`config.mk`:
```
export PLATFORM = ihp-sg13g2
export DESIGN_NAME = serial_stream_deframer
export DESIGN_NICKNAME = d
export VERILOG_FILES = /design/src/rtl/serial_link_pkg.sv /design/src/rtl/sync_fifo2.sv /design/src/rtl/serial_stream_deframer.sv
export SDC_FILE = /design/constraint.sdc
export NUM_CORES = 1
export LEC_CHECK = 0
export BUFFER_PORTS_ARGS = -buffer_cell sg13g2_buf_2
export CORE_MARGIN = 20
export CORE_UTILIZATION = 53
export DETAILED_ROUTE_END_ITERATION = 12
export GPL_TIMING_DRIVEN = 0
export PLACE_DENSITY = 0.82
export SLEW_MARGIN = 20
export SYNTH_ARGS = -nofsm -noshare
export SYNTH_HDL_FRONTEND = slang
export SYNTH_HIERARCHICAL = 1
export SYNTH_SLANG_ARGS = --single-unit
```
`constraint.sdc`:
```
create_clock -name clk -period 1.4 [get_ports clk]
set_clock_uncertainty 0.2 [all_clocks]
set_input_delay 0.28 -clock clk [delete_from_list [all_inputs] [get_ports clk]]
set_output_delay 0.28 -clock clk [all_outputs]
set_load 0.02 [all_outputs]
```
`src/rtl/serial_link_pkg.sv`:
```
// Shared definitions for the serial link blocks: deframer FSM states,
// default word width and the ceil-log2 helper used to size counters.
package serial_link_pkg;

  localparam int DEFAULT_N = 8;

  typedef enum logic [1:0] {
    ST_IDLE  = 2'd0,
    ST_SHIFT = 2'd1,
    ST_FLUSH = 2'd2
  } state_t;

  function automatic int clogb2(input int value);
    int r;
    int v;
    r = 0;
    v = value - 1;
    while (v > 0) begin
      r = r + 1;
      v = v >> 1;
    end
    return r;
  endfunction

endpackage

```
`src/rtl/sync_fifo2.sv`:
```
// Two-entry synchronous FIFO; head word is always presented on pop_data.
// Push while full and pop while empty are ignored.
module sync_fifo2 #(
  parameter int W = 8
) (
  input  logic         clk,
  input  logic         rst,
  input  logic         push,
  input  logic [W-1:0] push_data,
  input  logic         pop,
  output logic [W-1:0] pop_data,
  output logic         full,
  output logic         empty
);

  logic [W-1:0] mem [2];
  logic         wr_ptr;
  logic         rd_ptr;
  logic [1:0]   count;
  logic         do_push;
  logic         do_pop;

  assign full     = (count == 2'd2);
  assign empty    = (count == 2'd0);
  assign do_push  = push && !full;
  assign do_pop   = pop && !empty;
  assign pop_data = mem[rd_ptr];

  always_ff @(posedge clk) begin
    if (rst) begin
      mem[0] <= '0;
      mem[1] <= '0;
      wr_ptr <= 1'b0;
      rd_ptr <= 1'b0;
      count  <= 2'd0;
    end else begin
      if (do_push) begin
        mem[wr_ptr] <= push_data;
        wr_ptr      <= ~wr_ptr;
      end
      if (do_pop) begin
        rd_ptr <= ~rd_ptr;
      end
      // Simultaneous push and pop leaves the occupancy unchanged.
      case ({do_push, do_pop})
        2'b10:   count <= count + 2'd1;
        2'b01:   count <= count - 2'd1;
        default: count <= count;
      endcase
    end
  end

endmodule

```
`src/rtl/serial_stream_deframer.sv`:
```
// Collects N-bit serial frames into parallel words buffered in a 2-deep FIFO;
// short and over-length frames are dropped and counted as framing errors.
module serial_stream_deframer
  import serial_link_pkg::*;
#(
  parameter int N         = DEFAULT_N,
  parameter bit MSB_FIRST = 1'b0
) (
  input  logic         clk,
  input  logic         rst,
  input  logic         sin_data,
  input  logic         sin_valid,
  input  logic         sin_last,
  output logic         sin_ready,
  output logic [N-1:0] par_data,
  output logic         par_valid,
  input  logic         par_ready,
  output logic         frame_err,
  output logic [7:0]   err_cnt,
  output state_t       dbg_state
);

  // Handshakes: a transfer happens on a rising edge where valid and ready are
  // both 1; valid never waits for ready, and sin_ready depends only on FIFO
  // occupancy so it never combinationally depends on sin_valid or par_ready.

  localparam int CW = clogb2(N) + 1;
  localparam int IW = clogb2(N);
  localparam logic [CW-1:0] LAST_IDX = CW'(N - 1);

  state_t         state, state_nxt;
  logic [CW-1:0]  cnt, cnt_nxt;
  logic [N-1:0]   shreg, shreg_nxt, shreg_ins;
  logic [IW-1:0]  pos;
  logic           accept;
  logic           push;
  logic           err_evt;
  logic           fifo_full;
  logic           fifo_empty;

  assign sin_ready = !fifo_full;
  assign accept    = sin_valid && sin_ready;
  assign par_valid = !fifo_empty;
  assign dbg_state = state;
  assign pos       = MSB_FIRST ? IW'(LAST_IDX - cnt) : IW'(cnt);

  always_comb begin
    state_nxt      = state;
    cnt_nxt        = cnt;
    shreg_nxt      = shreg;
    shreg_ins      = shreg;
    shreg_ins[pos] = sin_data;
    push           = 1'b0;
    err_evt        = 1'b0;
    if (accept) begin
      case (state)
        ST_IDLE: begin
          // N >= 2, so a frame ending on its first bit is always short.
          if (sin_last) begin
            err_evt = 1'b1;
          end else begin
            shreg_nxt = shreg_ins;
            cnt_nxt   = CW'(1);
            state_nxt = ST_SHIFT;
          end
        end
        ST_SHIFT: begin
          if (cnt == LAST_IDX) begin
            cnt_nxt = '0;
            if (sin_last) begin
              push      = 1'b1;
              state_nxt = ST_IDLE;
            end else begin
              err_evt   = 1'b1;
              state_nxt = ST_FLUSH;
            end
          end else if (sin_last) begin
            err_evt   = 1'b1;
            cnt_nxt   = '0;
            state_nxt = ST_IDLE;
          end else begin
            shreg_nxt = shreg_ins;
            cnt_nxt   = cnt + CW'(1);
          end
        end
        ST_FLUSH: begin
          if (sin_last) state_nxt = ST_IDLE;
        end
        default: begin
          cnt_nxt   = '0;
          state_nxt = ST_IDLE;
        end
      endcase
    end
  end

  always_ff @(posedge clk) begin
    if (rst) begin
      state     <= ST_IDLE;
      cnt       <= '0;
      shreg     <= '0;
      frame_err <= 1'b0;
      err_cnt   <= 8'd0;
    end else begin
      state     <= state_nxt;
      cnt       <= cnt_nxt;
      shreg     <= shreg_nxt;
      frame_err <= err_evt;
      if (err_evt && (err_cnt != 8'hFF)) begin
        err_cnt <= err_cnt + 8'd1;
      end
    end
  end

  // The completed word includes the bit accepted on this edge.
  sync_fifo2 #(.W(N)) u_fifo (
    .clk       (clk),
    .rst       (rst),
    .push      (push),
    .push_data (shreg_ins),
    .pop       (par_ready),
    .pop_data  (par_data),
    .full      (fifo_full),
    .empty     (fifo_empty)
  );

endmodule
```
### Yosys cells after proc, flatten, opt, wreduce, memory -nomap -nowiden

Memories as Yosys holds them, arrays and structs flattened. A register that Yosys moved wholly into a read port is not among the register bits.
Index checks and enable logic that the tools add are counted.

| word-level totals | value |
|---|---|
| register bits | 27 |
| memory bits (writable) | 16 |
| input port bits | 6 |
| output and inout bits | 21 |
| word-level logic and storage cells | 76 |
| memories | 1 |

Memory list:

| name | words | width | read ports | clocked after memory_dff | write ports | RTL line | source |
|---|---|---|---|---|---|---|---|
| u_fifo.mem | 2 | 8 | 1 | 1 | 2 | sync_fifo2.sv:16 | `logic [W-1:0] mem [2];` |

| cells by class | value |
|---|---|
| $add $sub $neg | 4 |
| magnitude comparators | 2 |
| eq/ne operators | 9 |
| mux-type cells | 34 |
| bitwise operators | 3 |
| reduce and logical (&&, ||, !) cells | 15 |

Operator list:

| cell | count |
|---|---|
| 2-to-1 mux 8 bit | 3 |
| 2-to-1 mux 1 bit | 17 |
| one-hot mux 8 bit (2 select lines) | 1 |
| 2-to-1 mux 4 bit | 3 |
| one-hot mux 4 bit (3 select lines) | 1 |
| adder 8 x 1 -> 8 bit (second input constant) | 1 |
| bitwise mux 8 bit | 1 |
| 2-to-1 mux 2 bit | 4 |
| != test 8 bit (second input constant) | 1 |
| OR reduction 8 bit | 1 |
| == test 2 bit (second input constant) | 3 |
| one-hot mux 2 bit (3 select lines) | 1 |
| AND reduction 3 bit | 2 |
| logical AND 1 bit | 5 |
| adder 4 x 1 -> 4 bit (second input constant) | 1 |
| == test 2 x 1 -> 1 bit (second input constant) | 2 |
| == test 4 x 3 -> 1 bit (second input constant) | 1 |
| zero test 2 bit | 2 |
| < comparator 3 x 4 -> 1 bit (second input constant) | 1 |
| != test 2 bit (second input constant) | 2 |
| one-hot mux 2 bit (2 select lines) | 1 |
| nonzero test 2 bit | 2 |
| demux 1 bit (select 3 bit) | 1 |
| >= comparator 3 x 1 -> 1 bit (second input constant) | 1 |
| 6 further kinds | 9 |

### Logic depth before layout (Yosys ltp)

Gate-level depths: netlist of run 1.

| depth | value |
|---|---|
| depth in word-level cells | 10 |
| mapped depth | 8 |
| mapped depth without buffers | 8 |

### Hierarchy

The synthesis of run 1 kept the hierarchy.

Modules (own cells, without submodules):

| module | instances | cells an instance | area an instance (µm²) |
|---|---|---|---|
| serial_stream_deframer | 1 | 155 | 2,387.7 |
| sync_fifo2 | 1 | 99 | 1,974.1 |

### Worst setup path before layout of run 1

Ideal clock, no wire load.

| timing path | value |
|---|---|
| path kind | reg-to-reg |
| start | reg u_fifo.count[0] |
| end | reg err_cnt[2] |
| library setup time | 0.118 ns |
| arrival time | 1.154 ns |
| data required time | 1.082 ns |
| slack | -0.072 ns |
| stages on the path, launching flop included | 9 |
| buffers on the path | 1 |
| clock period less this slack | 1.472 ns |
| cell sequence | dfrbpq_1 nand2b_2 inv_1 nor2b_1 and2_1 mux2_2 buf_8 nand4_1 mux2_1 |

| on the way | value |
|---|---|
| longest elaborated chain between the ends | 5 |

Ends and longest elaborated chain:

| element | RTL line | source |
|---|---|---|
| start: declaration | sync_fifo2.sv:19 | `logic [1:0] count;` |
| start signal: assignment | sync_fifo2.sv:46 | `2'b10: count <= count + 2'd1;` |
| start signal: assignment | sync_fifo2.sv:47 | `2'b01: count <= count - 2'd1;` |
| start signal: assignment | sync_fifo2.sv:48 | `default: count <= count;` |
| == test 2 bit | sync_fifo2.sv:23 | `assign full = (count == 2'd2);` |
| via fifo_full | serial_stream_deframer.sv:38 | `logic fifo_full;` |
| zero test 1 bit | serial_stream_deframer.sv:41 | `assign sin_ready = !fifo_full;` |
| logical AND 1 bit | serial_stream_deframer.sv:42 | `assign accept = sin_valid && sin_ready;` |
| 2-to-1 mux 1 bit | serial_stream_deframer.sv:55 | `if (accept) begin` |
| logical AND 1 bit | serial_stream_deframer.sv:109 | `if (err_evt && (err_cnt != 8'hFF)) begin` |
| end signal: assignment | serial_stream_deframer.sv:110 | `err_cnt <= err_cnt + 8'd1;` |
| end: declaration | serial_stream_deframer.sv:19 | `output logic [7:0] err_cnt,` |

The timed path passes the listed nets, and every way through them passes these cells.
A chain may end at the register's enable or synchronous reset.

==> reports/results.txt, run 1 <==
Leakage: 183 nW
PortBufs: 26
Most frequent cell after synthesis: dfrbpq_1
DR vias/cell: 5.49
Num CTS Buffers: 9
Max Root-Sink Buffers: 2
Final Critical Period: 1430 ps
Family with the most delay on the worst path: simple AND/OR/NAND/NOR gates
First-pass GRT wire length: 11700 µm
Top_reg_cell synth: dfrbpq_1
Vias in the first global route: 2014
Sinks on Clock Net: 44
FF+latch count, synth: 44
Antenna Violating Nets Remaining: 0
Largest net degree at the start of global routing: 9
Critical Path Sink Type: flip-flop
Status: complete, but fails checks
Normalized max-slew margin: 0.921
Cell Area, Synth: 4360 µm²
Die ar.: 17100 µm²
Fmax: 0.698 GHz
HP Class: reg2reg
GP Congestion: 0.497
Starting Density: 0.556
Worst setup margin: -33.7 ps
Placed cells: 331
Critical Path, Cell by Cell: nand2b_2, inv_4, nand2b_1, nor3_2, and2_2, buf_2, nand3_1, buf_8, mux2_1
DIE HEIGHT: 131 µm
CTS tree: done
Req. time, crit path: 1310 ps
Core box area: 7850 µm²
Chip width: 131 µm
CP arrival: 1340 ps
Synth-to-Final Area Change: 24.8%
Ports: 27
Synth top area cells: dfrbpq_1, mux2_1, nor2b_1
Sequential-to-total area share from yosys stat: 0.494
Dpl hpwl: 5310 µm
Area leader, netlist: dfrbpq_1
Max-fanout violation count: 0
Final #Nets: 370
WL/cell: 21.1 µm
Final cell count without fillers: 366
Max VDD drop: 0.00338 V
Hold Buf Count CTS: 0
Post-synth top area share: 0.494
Actual slew at the worst max-slew pin: 198 ps
N_taps: 0
Worst path slowest cell: dfrbpq_2
Final period util: 1.02
Fraction of layout cells with a size suffix above 1: 0.189
CP peak stage delay: 190 ps
Pre-CTS setup slack: -610 ps
Max-Cap Viols: 0
Average size of a mapped cell: 17.2 µm²
Clock latency on the worst-skew pair: 230 ps
# diodes: 0
Setup Viol. Count Final: 9
Clock-pin transition on the worst setup and hold timing paths: 50 ps
CTS root buf: buf_4
Critical path class: reg2reg
H-tree Lvls: 3
Initial DRC count: 115
Post-synth top cells: dfrbpq_1, mux2_1, nor2b_1
CP max FO: 8
Congestion Overflow GR: 0
Initial antenna violation count: 0
Global Route Usage Sum: 0.0606
Post-Syn Instances: 254
Final Max Slew Viols: 0
Post-synthesis cell type count: 31
Pre-Repair DR Iteration Count: 4
RSZ-0062 raised after global routing: yes
Crit start category: flip-flop
Yosys Warn Count: 4
Pwr Density: 439 nW/µm²
Final Util: 0.694
Failing checks: setup timing
DR DRC count: 0
Total Wirelength: 7730 µm
# rows: 23
PnR Total Power: 2.39 mW
Vias: 2010
Final Hold Fails: 0
Buf/Inv on CP: 3
-- repair_timing --
item,4_1_cts,5_1_grt
pin swaps,15,9
setup buffers,19,10
endpoints found under the setup margin,46,43
hold endpoints to repair,0,0
gates cloned,0,0
resized for setup,25,14
-- worst register-to-register path: stages (launching register included) --
cell      delay [ps]
dfrbpq_2         190
nand2b_2         100
inv_4             40
nand2b_1         100
nor3_2            90
and2_2           140
buf_2             90
nand3_1          110
buf_8            120
mux2_1           140
-- power by group --
group	internal, mW	switching (mW)	total, mW
sequential	1.72	0.00960	1.73
clock	0.245	0.279	0.524
combinational	0.0538	0.0809	0.135
total	2.02	0.370	2.39
-- final timing paths --
| path | start | end | slack, ps | cells after the start |
|---|---|---|---|---|
| worst max-delay path | u_fifo/count[0]$_SDFFE_PP0P_ | u_fifo/mem[1][5]$_SDFFCE_PN0P_ | -30 | 9 |
| worst min-delay path | cnt[3]$_SDFFE_PP0P_ | cnt[3]$_SDFFE_PP0P_ | 90 | 2 |
| worst max register to register | u_fifo/count[0]$_SDFFE_PP0P_ | u_fifo/mem[1][5]$_SDFFCE_PN0P_ | -30 | 9 |
| worst min register to register | cnt[3]$_SDFFE_PP0P_ | cnt[3]$_SDFFE_PP0P_ | 90 | 2 |
-- through the flow --
step	cell area, µm²	setup TNS [ps]	hold WS (ps)
final	5440	-208	88.4
after detailed placement	4970	-16250	79.2
after global placement	4910	-5680	75.0
after floorplan	4670	-754	64.5
after CTS	5360	-506	92.8
after global routing	5440	-1230	74.0
-- logic make-up (layout without fill, tap and decap cells) --
kind of cell / count (synthesis) / count (layout) / synth area share
and+or+nand+nor: 114 / 114 / 0.235
DFF: 44 / 44 / 0.494
muxes: 34 / 34 / 0.142
AOI/OAI and AO/OA: 31 / 31 / 0.0670
buffers and inverters: 27 / 97 / 0.0516
other: 2 / 44 / 0.00333
xor gates and xnor gates: 2 / 2 / 0.00666
-- cell usage in the layout, fill, tap and decap left out, types with 2 or more instances in the layout --
master and instances:
nor2b_2 2, buf_2 30, buf_4 10, nand2b_1 3, buf_8 4, nor2_1 25, dfrbpq_1 34, nand3_1 11
inv_1 18, buf_16 2, nand2_1 8, nor3_2 2, and2_2 2, a21oi_1 14, and2_1 4, mux2_1 33
buf_1 31, nor3_1 10, dfrbpq_2 10, nand2b_2 2, nand3b_1 5, nor2_2 2, tiehi 44, nor2b_1 29
o21ai_1 14, nand4_1 6
-- layer usage --
| metal | share of wire | wire (µm) | track usage |
|---|---|---|---|
| Metal3 | 0.41 | 3170 | 0.0888 |
| Metal2 | 0.58 | 4470 | 0.163 |
| Metal4 | 0.012 | 95 | 0 |
| Metal5 | 0 | 0 | 0 |
-- registers in the layout, indices dropped and copies added (netlist names), named ones only --
register       cells
u_fifo/mem        16
err_cnt            8
cnt                4
u_fifo/count       2
frame_err          1
u_fifo/rd_ptr      1
u_fifo/wr_ptr      1
dbg_state          2
shreg              8
-- final cells by class --
cell class / instances / area (µm²)
plain buffers: 7 / 83.5
repair buffers: 62 / 628
clock inverters: 4 / 21.8
flip-flops and latches: 44 / 2170
tie cells: 44 / 319
multi-input cells: 181 / 2000
inverters: 15 / 87.1
clock buffers: 9 / 131
fillers: 358 / 2400
No activity file was read; power rests on OpenSTA's default activity.
==> inputs of run 2 (changes only) <==
--- a/config.mk
+++ b/config.mk
@@ -7,12 +7,11 @@
 export LEC_CHECK = 0
 export BUFFER_PORTS_ARGS = -buffer_cell sg13g2_buf_2
 export CORE_MARGIN = 20
-export CORE_UTILIZATION = 53
+export CORE_UTILIZATION = 52
 export DETAILED_ROUTE_END_ITERATION = 12
 export GPL_TIMING_DRIVEN = 0
-export PLACE_DENSITY = 0.82
+export PLACE_DENSITY = 0.81
 export SLEW_MARGIN = 20
 export SYNTH_ARGS = -nofsm -noshare
 export SYNTH_HDL_FRONTEND = slang
-export SYNTH_HIERARCHICAL = 1
 export SYNTH_SLANG_ARGS = --single-unit
==> run 2 against run 1 <==
Compared with the run above:
- the run still ends with setup timing unresolved
- count of clock-buffer cells in the layout is the same
- fmax shrank 0.98%
- non-clock buffer count shrank 5
- synthesized area shrank 6.1%
- largest cell class unchanged
- largest power group unchanged
- highest routed layer unchanged
==> reports/results.txt, run 2 <==
Gate power share: 0.054 (was 0.056)
Max VDD drop: 0.00333 V (was 0.00338 V)
Chip width: 129 µm (was 131 µm)
Pint: 2.02 mW (about the same)
Initial antenna violation count: 0 (unchanged)
Synth top area cells: dfrbpq_1, nor2_1, mux2_1 (was dfrbpq_1, mux2_1, nor2b_1)
Commonest non-fill, non-tap cell in the layout: nor2_1 (was tiehi)
Worst path slowest cell: dfrbpq_2 (unchanged)
Final Critical Period: 1450 ps (was 1430 ps)
Max Root-Sink Buffers: 2 (unchanged)
Ports: 27 (unchanged)
Top_reg_cell synth: dfrbpq_1 (unchanged)
Final cell count without fillers: 360 (was 366)
Fmax: 0.691 GHz (was 0.698 GHz)
Yosys Warn Count: 1 (was 4)
Largest net degree at the start of global routing: 9 (unchanged)
Actual slew at the worst max-slew pin: 182 ps (was 198 ps)
Global Route Usage Sum: 0.0639 (was 0.0606)
Final period util: 1.03 (was 1.02)
Sw frac: 0.157 (was 0.155)
Max reg flops: 16 (unchanged)
Post-synth top area share: 0.526 (was 0.494)
Total Wirelength: 7350 µm (was 7730 µm)
Worst hold slack: 75.9 ps (was 88.4 ps)
Req. time, crit path: 1310 ps (about the same)
Metal4 Routed Length: 233 µm (was 95 µm)
Most frequent cells in the layout: nor2_1, tiehi, dfrbpq_1 (was tiehi, dfrbpq_1, mux2_1)
Synth-to-Final Area Change: 24.3% (was 24.8%)
DR DRC count: 0 (unchanged)
Congestion Overflow GR: 0 (unchanged)
Post-Syn Instances: 252 (was 254)
Failing checks: setup timing (unchanged)
Setup Viol. Count Final: 4 (was 9)
CP max FO: 3 (was 8)
Hold Buf Count CTS: 0 (unchanged)
GP Congestion: 0.489 (was 0.497)
Clock-pin transition on the worst setup and hold timing paths: 50 ps (about the same)
Final Max Slew Viols: 0 (unchanged)
Post-synthesis cell type count: 29 (was 31)
Most frequent cell after synthesis: nor2_1 (was dfrbpq_1)
Vias in the first global route: 1913 (was 2014)
Post-synth top cells: nor2_1, dfrbpq_1, nor3_1 (was dfrbpq_1, mux2_1, nor2b_1)
Vias: 1919 (was 2010)
Dpl hpwl: 5280 µm (was 5310 µm)
PnR Total Power: 2.39 mW (about the same)
RSZ-0062 raised after global routing: yes (unchanged)
Sequential-to-total area share from yosys stat: 0.526 (was 0.494)
Final Util: 0.693 (was 0.694)
First-pass GRT wire length: 11600 µm (was 11700 µm)
Crit start category: flip-flop (unchanged)
Critical Path, Cell by Cell: nand3_1, buf_1, or3_1, a221oi_1, buf_4, nand3_1, mux2_1 (was nand2b_2, inv_4, nand2b_1, nor3_2, and2_2, buf_2, nand3_1, buf_8, mux2_1)
Pwr Density: 470 nW/µm² (was 439 nW/µm²)
Core box area: 7340 µm² (was 7850 µm²)
H-tree Lvls: 3 (unchanged)
CP peak stage delay: 190 ps (about the same)
Average size of a mapped cell: 16.3 µm² (was 17.2 µm²)
Fraction of layout cells with a size suffix above 1: 0.167 (was 0.189)
Initial DRC count: 111 (was 115)
Antenna Violating Nets Remaining: 0 (unchanged)
Die ar.: 16600 µm² (was 17100 µm²)
Final Hold Fails: 0 (unchanged)
Final #Nets: 364 (was 370)
DIE HEIGHT: 129 µm (was 131 µm)
Starting Density: 0.558 (was 0.556)
Sequential share of power: 0.724 (about the same)
Normalized max-slew margin: 0.927 (was 0.921)
HP Class: reg2reg (unchanged)
Largest regs: u_fifo.mem (16), err_cnt (8), shreg (8) (was u_fifo/mem (16), err_cnt (8), shreg (8))
Worst path most repeated cell: nand3_1
WL Metal3: 3060 µm (was 3170 µm)
CP arrival: 1360 ps (was 1340 ps)
Critical Path Sink Type: flip-flop (unchanged)
N_taps: 0 (unchanged)
Status: complete, but fails checks (unchanged)
Cell Area, Synth: 4100 µm² (was 4360 µm²)
Max-Cap Viols: 0 (unchanged)
# rows: 22 (was 23)
Worst setup margin: -47.8 ps (was -33.7 ps)
Metal2 WL: 4060 µm (was 4470 µm)
Net Sw Power: 375 µW (was 370 µW)
DR vias/cell: 5.33 (was 5.49)
Critical path class: reg2reg (unchanged)
Max-fanout violation count: 0 (unchanged)
Largest Register: u_fifo.mem (was u_fifo/mem)
Area leader, netlist: dfrbpq_1 (unchanged)
Pre-Repair DR Iteration Count: 4 (unchanged)
FF+latch count, synth: 44 (unchanged)
Placed cells: 329 (was 331)
Clock network power share: 0.222 (was 0.219)
Sinks on Clock Net: 44 (unchanged)
Leakage: 167 nW (was 183 nW)
PortBufs: 25 (was 26)
Num CTS Buffers: 9 (unchanged)
Clock latency on the worst-skew pair: 230 ps (about the same)
WL/cell: 20.4 µm (was 21.1 µm)
# diodes: 0 (unchanged)
CTS root buf: buf_4 (unchanged)
CTS tree: done (unchanged)
==> run 2: cell types whose count changed after synthesis, sizes merged, moves of 2 or more <==
cell / previous run / this run
nor2: 27 / 65
nor2b: 31 / 2
mux2: 34 / 17
nor3: 12 / 29
o21ai: 14 / 5
nand3b: 5 / 0
nand4: 6 / 1
a21o: 1 / 5
inv: 15 / 12
and3: 1 / 3
and4: 1 / 3
==> run 2: cells by family (layout without fill, tap and decap cells) <==
kind of cell    Yosys count  count (layout)  share of synthesized area
compound gates           26              26                     0.0642
buf+inv                  24              89                     0.0394
simple gates            136             136                      0.279
xor+xnor                  4               4                     0.0142
mux                      17              17                     0.0757
flops                    44              44                      0.526
other cells               1              44                    0.00177
==> run 2: worst max-delay path: cells and delay by family, from the launching register on <==
kind | cells | cell delay [ps]
AO/OA/AOI/OAI | 1 | 160
buffers and inverters | 2 | 240
AND/OR/NAND/NOR | 3 | 380
flip-flops | 1 | 190
multiplexers | 1 | 170
==> run 2: area by class of cell <==
cell class	count	area (µm²)
Buffer	9	76.2
Clock buffer	9	131
Clock inverter	4	21.8
Fill cell	352	2250
Inverter	12	65.3
Multi-Input combinational cell	183	1810
Sequential cell	44	2170
Tie cell	44	319
Timing Repair Buffer	55	503
==> run 2: metal layers <==
layer / global-route usage / part of all wire / vias up
Metal1: - / - / 1056
Metal2: 0.163 / 0.55 / 816
Metal3: 0.100 / 0.42 / 47
Metal4: 0 / 0.032 / 0
Metal5: 0 / 0 / -
==> run 2: worst paths after layout <==
kind	startpoint	to	slack (ps)	cells past startpoint
min	cnt[3]$_SDFFE_PP0P_	cnt[3]$_SDFFE_PP0P_	80	2
max	cnt[0]$_SDFFE_PP0P_	err_cnt[5]$_SDFFE_PP0P_	-50	7
min reg2reg	cnt[3]$_SDFFE_PP0P_	cnt[3]$_SDFFE_PP0P_	80	2
max reg2reg	cnt[0]$_SDFFE_PP0P_	err_cnt[5]$_SDFFE_PP0P_	-50	7
==> run 2: per-stage QoR <==
stage | instance area, µm² | setup WS (ps) | setup TNS [ps]
2_1_floorplan | 4410 | -18.8 | -18.8
3_3_place_gp | 4640 | -113 | -1770
3_5_place_dp | 4710 | -236 | -3900
4_1_cts | 4950 | 3.74 | 0
5_1_grt | 5090 | -113 | -633
6_report | 5090 | -47.8 | -91.9
==> run 2: power groups by stage <==
stage	Clock (mW)	Combinational, mW	Sequential (mW)
after floorplan	0	0.0731	1.76
after global placement	0	0.102	1.75
after detailed placement	0	0.111	1.76
after CTS	0.547	0.116	1.73
after global routing	0.591	0.145	1.73
final	0.530	0.130	1.73
==> run 2: what timing repair did <==
action	CTS	global route
setup endpoints to repair	39	39
gates resized for setup	8	16
setup buffers	11	10
pin swaps	2	11
